==> config.mk <==
export PLATFORM = ihp-sg13g2
export DESIGN_NAME = rvfi_commit_tracker
export DESIGN_NICKNAME = d
export VERILOG_FILES = /design/src/rtl/rvfi_pkg.sv /design/src/rtl/rvfi_stage_reg.sv /design/src/rtl/rvfi_commit_tracker.sv
export SDC_FILE = /design/constraint.sdc
export NUM_CORES = 2
export LEC_CHECK = 0
export ABC_AREA = 1
export BUFFER_PORTS_ARGS = -buffer_cell sg13g2_buf_2
export CAP_MARGIN = 30
export CORE_MARGIN = 20
export CORE_UTILIZATION = 40
export CTS_CLUSTER_SIZE = 6
export DETAILED_ROUTE_END_ITERATION = 8
export GPL_ROUTABILITY_DRIVEN = 0
export GPL_TIMING_DRIVEN = 0
export PLACE_DENSITY = 0.65
export SLEW_MARGIN = 20
export SYNTH_ARGS = -nofsm -noshare
export SYNTH_HDL_FRONTEND = slang
export SYNTH_HIERARCHICAL = 1
export SYNTH_SLANG_ARGS = --single-unit
==> constraint.sdc <==
create_clock -name clk -period 2.1 [get_ports clk]
set_clock_uncertainty 0.05 [all_clocks]
set_input_delay 0.315 -clock clk [delete_from_list [all_inputs] [get_ports clk]]
set_output_delay 0.315 -clock clk [all_outputs]
set_load 0.03 [all_outputs]
==> src/rtl/rvfi_pkg.sv <==
// rvfi_pkg: types and helpers shared by the RVFI commit tracker.
//   rvfi_pkt_t   - one in-flight monitor packet (valid plus every RVFI field)
//   RVFI_XLEN    - data/address width of the packet fields
//   MASK_W       - byte-mask width for mem_rmask / mem_wmask
//   merge_mem    - overlays memory-stage fields onto a packet
//   is_self_loop - true when an instruction jumps to itself (halt idiom)
package rvfi_pkg;

  localparam int RVFI_XLEN = 32;
  localparam int MASK_W    = 4;

  typedef struct packed {
    logic                 valid;
    logic [31:0]          inst;
    logic [RVFI_XLEN-1:0] pc_rdata;
    logic [RVFI_XLEN-1:0] pc_wdata;
    logic [4:0]           rs1_addr;
    logic [4:0]           rs2_addr;
    logic [4:0]           rd_addr;
    logic [RVFI_XLEN-1:0] rs1_rdata;
    logic [RVFI_XLEN-1:0] rs2_rdata;
    logic                 trap;
    logic [RVFI_XLEN-1:0] mem_addr;
    logic [RVFI_XLEN-1:0] mem_wdata;
    logic [MASK_W-1:0]    mem_rmask;
    logic [MASK_W-1:0]    mem_wmask;
  } rvfi_pkt_t;

  function automatic rvfi_pkt_t merge_mem(
    input rvfi_pkt_t            pkt,
    input logic [RVFI_XLEN-1:0] addr,
    input logic [RVFI_XLEN-1:0] wdata,
    input logic [MASK_W-1:0]    rmask,
    input logic [MASK_W-1:0]    wmask
  );
    rvfi_pkt_t res;
    res           = pkt;
    res.mem_addr  = addr;
    res.mem_wdata = wdata;
    res.mem_rmask = rmask;
    res.mem_wmask = wmask;
    return res;
  endfunction

  function automatic logic is_self_loop(
    input logic [RVFI_XLEN-1:0] pc_rdata,
    input logic [RVFI_XLEN-1:0] pc_wdata
  );
    return (pc_rdata == pc_wdata);
  endfunction

endpackage

==> src/rtl/rvfi_stage_reg.sv <==
// rvfi_stage_reg: one shadow-pipeline packet register.
//   clk, rst - clock, synchronous active-high reset (clears the whole packet)
//   stall    - hold the current packet
//   flush    - drop the packet (valid cleared); wins over stall
//   d        - packet loaded when neither stall nor flush is active
//   q        - registered packet
module rvfi_stage_reg
  import rvfi_pkg::*;
(
  input  logic      clk,
  input  logic      rst,
  input  logic      stall,
  input  logic      flush,
  input  rvfi_pkt_t d,
  output rvfi_pkt_t q
);

  rvfi_pkt_t q_r;
  logic      load_s;

  assign load_s = !stall;

  // Packet register: flush kills only valid so stale fields are harmless.
  always_ff @(posedge clk) begin
    if (rst) begin
      q_r <= '0;
    end else if (flush) begin
      q_r.valid <= 1'b0;
    end else if (load_s) begin
      q_r <= d;
    end else begin
      q_r <= q_r;
    end
  end

  assign q = q_r;

endmodule

==> src/rtl/rvfi_commit_tracker.sv <==
// rvfi_commit_tracker: carries one RVFI packet per in-flight instruction through
// a STAGES-deep shadow pipeline mirroring the datapath's stall/flush behaviour.
//   clk, rst            - clock, synchronous active-high reset
//   stall, flush        - whole-pipeline hold, per-stage kill (flush wins)
//   in_*                - decode-time fields entering stage 0 when in_valid
//   mem_*               - memory fields captured as a packet enters MEM_STAGE
//   wb_*                - final-stage data, passed straight to the outputs
//   rvfi_*              - commit, order, halt and packet fields of the last stage
//   halted, watchdog    - sticky halt flag, sticky commit-gap timeout flag
// XLEN must match rvfi_pkg::RVFI_XLEN (packet fields are sized by the package).
module rvfi_commit_tracker
  import rvfi_pkg::*;
#(
  parameter int XLEN      = 32,
  parameter int STAGES    = 4,
  parameter int MEM_STAGE = 2,
  parameter int ORDER_W   = 64,
  parameter int TIMEOUT   = 4096
) (
  input  logic               clk,
  input  logic               rst,
  input  logic               stall,
  input  logic [STAGES-1:0]  flush,
  input  logic               in_valid,
  input  logic [31:0]        in_inst,
  input  logic [XLEN-1:0]    in_pc_rdata,
  input  logic [XLEN-1:0]    in_pc_wdata,
  input  logic [4:0]         in_rs1_addr,
  input  logic [4:0]         in_rs2_addr,
  input  logic [4:0]         in_rd_addr,
  input  logic [XLEN-1:0]    in_rs1_rdata,
  input  logic [XLEN-1:0]    in_rs2_rdata,
  input  logic               in_trap,
  input  logic [XLEN-1:0]    mem_addr,
  input  logic [XLEN-1:0]    mem_wdata,
  input  logic [MASK_W-1:0]  mem_rmask,
  input  logic [MASK_W-1:0]  mem_wmask,
  input  logic [XLEN-1:0]    wb_rd_wdata,
  input  logic [XLEN-1:0]    wb_mem_rdata,
  output logic               rvfi_commit,
  output logic [ORDER_W-1:0] rvfi_order,
  output logic               rvfi_halt,
  output logic [31:0]        rvfi_inst,
  output logic [XLEN-1:0]    rvfi_pc_rdata,
  output logic [XLEN-1:0]    rvfi_pc_wdata,
  output logic [4:0]         rvfi_rs1_addr,
  output logic [4:0]         rvfi_rs2_addr,
  output logic [4:0]         rvfi_rd_addr,
  output logic [XLEN-1:0]    rvfi_rs1_rdata,
  output logic [XLEN-1:0]    rvfi_rs2_rdata,
  output logic [XLEN-1:0]    rvfi_rd_wdata,
  output logic               rvfi_trap,
  output logic [XLEN-1:0]    rvfi_mem_addr,
  output logic [XLEN-1:0]    rvfi_mem_wdata,
  output logic [MASK_W-1:0]  rvfi_mem_rmask,
  output logic [MASK_W-1:0]  rvfi_mem_wmask,
  output logic [XLEN-1:0]    rvfi_mem_rdata,
  output logic               halted,
  output logic               watchdog
);

  localparam int              WD_W   = $clog2(TIMEOUT + 1);
  localparam logic [WD_W-1:0] WD_TOP = WD_W'(TIMEOUT);

  rvfi_pkt_t stage_d_s [STAGES];
  rvfi_pkt_t stage_q_s [STAGES];
  rvfi_pkt_t tail_s;

  logic               commit_s;
  logic               halt_s;
  logic [ORDER_W-1:0] order_r;
  logic               halted_r;
  logic [WD_W-1:0]    wd_cnt_r;
  logic [WD_W-1:0]    wd_cnt_nxt_s;
  logic               watchdog_r;

  for (genvar k = 0; k < STAGES; k++) begin : g_stage
    if (k == 0) begin : g_entry
      // in_valid needs no stall gating: the stage register holds while stalled.
      assign stage_d_s[k] = '{
        valid:     in_valid,
        inst:      in_inst,
        pc_rdata:  in_pc_rdata,
        pc_wdata:  in_pc_wdata,
        rs1_addr:  in_rs1_addr,
        rs2_addr:  in_rs2_addr,
        rd_addr:   in_rd_addr,
        rs1_rdata: in_rs1_rdata,
        rs2_rdata: in_rs2_rdata,
        trap:      in_trap,
        mem_addr:  '0,
        mem_wdata: '0,
        mem_rmask: '0,
        mem_wmask: '0
      };
    end else if (k == MEM_STAGE) begin : g_mem
      assign stage_d_s[k] = merge_mem(stage_q_s[k-1], mem_addr, mem_wdata,
                                      mem_rmask, mem_wmask);
    end else begin : g_pass
      assign stage_d_s[k] = stage_q_s[k-1];
    end

    rvfi_stage_reg u_stage (
      .clk   (clk),
      .rst   (rst),
      .stall (stall),
      .flush (flush[k]),
      .d     (stage_d_s[k]),
      .q     (stage_q_s[k])
    );
  end

  assign tail_s   = stage_q_s[STAGES-1];
  // The reset cycle never retires anything, even if the tail is still valid.
  assign commit_s = tail_s.valid && !stall && !flush[STAGES-1] && !rst;
  assign halt_s   = commit_s && is_self_loop(tail_s.pc_rdata, tail_s.pc_wdata);

  // Retirement order counter, wraps naturally at 2^ORDER_W.
  always_ff @(posedge clk) begin
    if (rst) begin
      order_r <= '0;
    end else if (commit_s) begin
      order_r <= order_r + ORDER_W'(1);
    end else begin
      order_r <= order_r;
    end
  end

  // Sticky halt, set the cycle after a self-loop retires.
  always_ff @(posedge clk) begin
    if (rst) begin
      halted_r <= 1'b0;
    end else if (halt_s) begin
      halted_r <= 1'b1;
    end else begin
      halted_r <= halted_r;
    end
  end

  // Next watchdog count: cleared by a commit, frozen once halted, saturating.
  always_comb begin
    wd_cnt_nxt_s = wd_cnt_r;
    if (commit_s) begin
      wd_cnt_nxt_s = '0;
    end else if (halted_r) begin
      wd_cnt_nxt_s = wd_cnt_r;
    end else if (wd_cnt_r != WD_TOP) begin
      wd_cnt_nxt_s = wd_cnt_r + WD_W'(1);
    end else begin
      wd_cnt_nxt_s = wd_cnt_r;
    end
  end

  // Watchdog counter and its sticky flag (raised as the count lands on TIMEOUT).
  always_ff @(posedge clk) begin
    if (rst) begin
      wd_cnt_r   <= '0;
      watchdog_r <= 1'b0;
    end else begin
      wd_cnt_r <= wd_cnt_nxt_s;
      if (wd_cnt_nxt_s == WD_TOP) begin
        watchdog_r <= 1'b1;
      end else begin
        watchdog_r <= watchdog_r;
      end
    end
  end

  assign rvfi_commit    = commit_s;
  assign rvfi_order     = order_r;
  assign rvfi_halt      = halt_s;
  assign rvfi_inst      = tail_s.inst;
  assign rvfi_pc_rdata  = tail_s.pc_rdata;
  assign rvfi_pc_wdata  = tail_s.pc_wdata;
  assign rvfi_rs1_addr  = tail_s.rs1_addr;
  assign rvfi_rs2_addr  = tail_s.rs2_addr;
  assign rvfi_rd_addr   = tail_s.rd_addr;
  assign rvfi_rs1_rdata = tail_s.rs1_rdata;
  assign rvfi_rs2_rdata = tail_s.rs2_rdata;
  // x0 writes are architecturally invisible, so report zero for them.
  assign rvfi_rd_wdata  = (tail_s.rd_addr != 5'd0) ? wb_rd_wdata : {XLEN{1'b0}};
  assign rvfi_trap      = tail_s.trap;
  assign rvfi_mem_addr  = tail_s.mem_addr;
  assign rvfi_mem_wdata = tail_s.mem_wdata;
  assign rvfi_mem_rmask = tail_s.mem_rmask;
  assign rvfi_mem_wmask = tail_s.mem_wmask;
  assign rvfi_mem_rdata = wb_mem_rdata;
  assign halted         = halted_r;
  assign watchdog       = watchdog_r;

endmodule

==> reports/metrics.cfg <==
[run_status]
status = complete, but fails checks
violations = max-fanout violations

[placed_design]
portBuffers = 667
dp_hpwl_mm = 165
postPlaceCellArea_sq_um = 111000
post-place-ws_ns = -1.84

[setup_path]
critPathLaunchType = primary input
cpMaxStageDelayCell = buf_1
crit_type = in -> out
cp_max_fo = 8
cpPeakStageDelay_ns = 0.18
path_cells = buf_2, buf_1, nor2_1, nand3_1, buf_8, inv_8, buf_4, buf_16, nand2b_1, nor4_2, buf_8, buf_16
worstPathArrival_ns = 1.64
endpoint_kind = output port
required_ns = 1.74

[power_and_ir_drop]
leakagePower_nw = 8160
ir_worst_vdd_uv = 16100
power.internal_w = 0.0420
p_sw_share_pct = 18.6
power_switching_w = 0.00961
seqPwrFrac_pct = 49.6
comb_power_share_pct = 10.1
p_clk_share_pct = 40.4
power_density_nw_per_um2 = 413

[sta]
slew_violations = 0
rsz0062_at_grt = true
tightest_slew_ns = 0.735
setup_viol = 0
setup_ws_ns = 0.0960
timing.setup.tns_ns = 0
fmax_mhz = 499
period_needed_ns = 2.00
finalHoldViolations = 0
slew_headroom_pct = 70.7
fanout_violations = 1
whs_ns = 0.112
fin_crit_sh_pct = 95.4

[synth]
syn_area_sq_um = 96500
syn_area_per_cell_sq_um = 15.9
synth_cells = 6055
ys_warn_count = 7

[run]
cap_violations = 0

[floorplan]
fp.dieW_microns = 531
dieArea_sq_um = 282000
initial_core_util_pct = 40.3
die_h_microns = 531
coreArea_sq_um = 239000
io_pins = 700
fp-row-count = 129
num_tap_cells = 0

[global_routing]
antenna_found_initial = 9
overflow = 0
grt_pass1_vias = 42800
grt_use_total_pct = 9.26
grt_first_pass_wirelength_mm = 304
grt_max_degree = 17

[finish]
fin_util_pct = 52.2
num-fill-cells = 13500
drive_gt1_share_pct = 40.6
diodes = 0
layout_common_cells = nand2_2, nor2_1, tiehi, dfrbpq_1, inv_1
final_nets = 8696
layout_commonest_cell = nand2_2
area_growth_pct = 29.4
design_area_sq_um = 125000
regArea_sq_um = 45600
multiInputGateArea_sq_um = 36600

[clocking]
clock-root-buffer = buf_16
cts.sinks = 931
cts_htree_levels = 5
cts_made_buffers = 205
insertion_delay_ns = 0.42
clkTransAtPathRegs_ns = 0.02
clockBufferDepth = 4
cts_tree = built

[worst_hold_path]
hp-class = in -> reg

[drt]
dr.pass1.iters = 4
vias = 39400
routed_via_density = 4.70
wl_mm = 206
wire_per_inst_microns = 24.5
antenna_left = 0
drt-initial-drc-count = 1467
drc = 0

## state kept, by name, summed over array words and instances (netlist names)
signal	count
wd_cnt_r	13
g_stage.u_stage/q	852
rvfi_order	64
watchdog	1
halted	1
## worst max-delay path: cells and delay by family
| kind | cells | cell delay, ns |
|---|---|---|
| buffers and inverters | 8 | 0.84 |
| and+or+nand+nor | 4 | 0.47 |
## power by group through the flow
stage	registers, W	logic [W]	clock network (W)
3_3_place_gp	0.0257	0.00467	0
4_1_cts	0.0256	0.00521	0.0211
6_report	0.0256	0.00518	0.0208
2_1_floorplan	0.0259	0.00333	0
3_5_place_dp	0.0257	0.00492	0
5_1_grt	0.0256	0.00570	0.0218
## layer usage
layer / vias to the layer above / wire length, microns / global-route usage [%]
Metal4: 22 / 2500 / 0.0803
Metal3: 362 / 94300 / 15.7
Metal1: 22000 / - / -
Metal5: - / 132 / 0
Metal2: 17000 / 109000 / 21.7
## repair_timing
action / in CTS / in global routing
endpoints found under the hold margin: 220 / 0
gates resized for setup: 18 / 19
setup buffers: 2 / 8
pin swaps: 3 / 8
hold buffers: 222 / 0
setup endpoints to repair: 423 / 116
cloned: 0 / 0
## final cells by class
class                   count  share of cell area [%]
tie cells                 931                    5.41
clock buffers             209                    7.59
repair buffers           1188                    9.65
plain buffers             338                    7.36
flip-flops and latches    931                    36.5
inverters                 930                    4.10
multi-input cells        3851                    29.3
clock inverters             2                  0.0131
## worst paths after layout
kind | start | to | slack (ns) | cells past startpoint
max reg2reg | rvfi_order[17]$_SDFFE_PP0P_ | rvfi_order[54]$_SDFFE_PP0P_ | 0.24 | 14
max | stall | rvfi_halt | 0.1 | 12
min | in_rs1_addr[2] | g_stage[0].u_stage/q[149]$_SDFFE_PP0P_ | 0.11 | 5
min reg2reg | rvfi_order[28]$_SDFFE_PP0P_ | rvfi_order[28]$_SDFFE_PP0P_ | 0.24 | 2
## stage by stage
stage,power (W),std cells
2_1_floorplan,0.0292,6981
3_3_place_gp,0.0304,7648
3_5_place_dp,0.0307,7935
4_1_cts,0.0518,8370
5_1_grt,0.0531,8380
6_report,0.0516,8380
(Power assumes the default switching activity.)
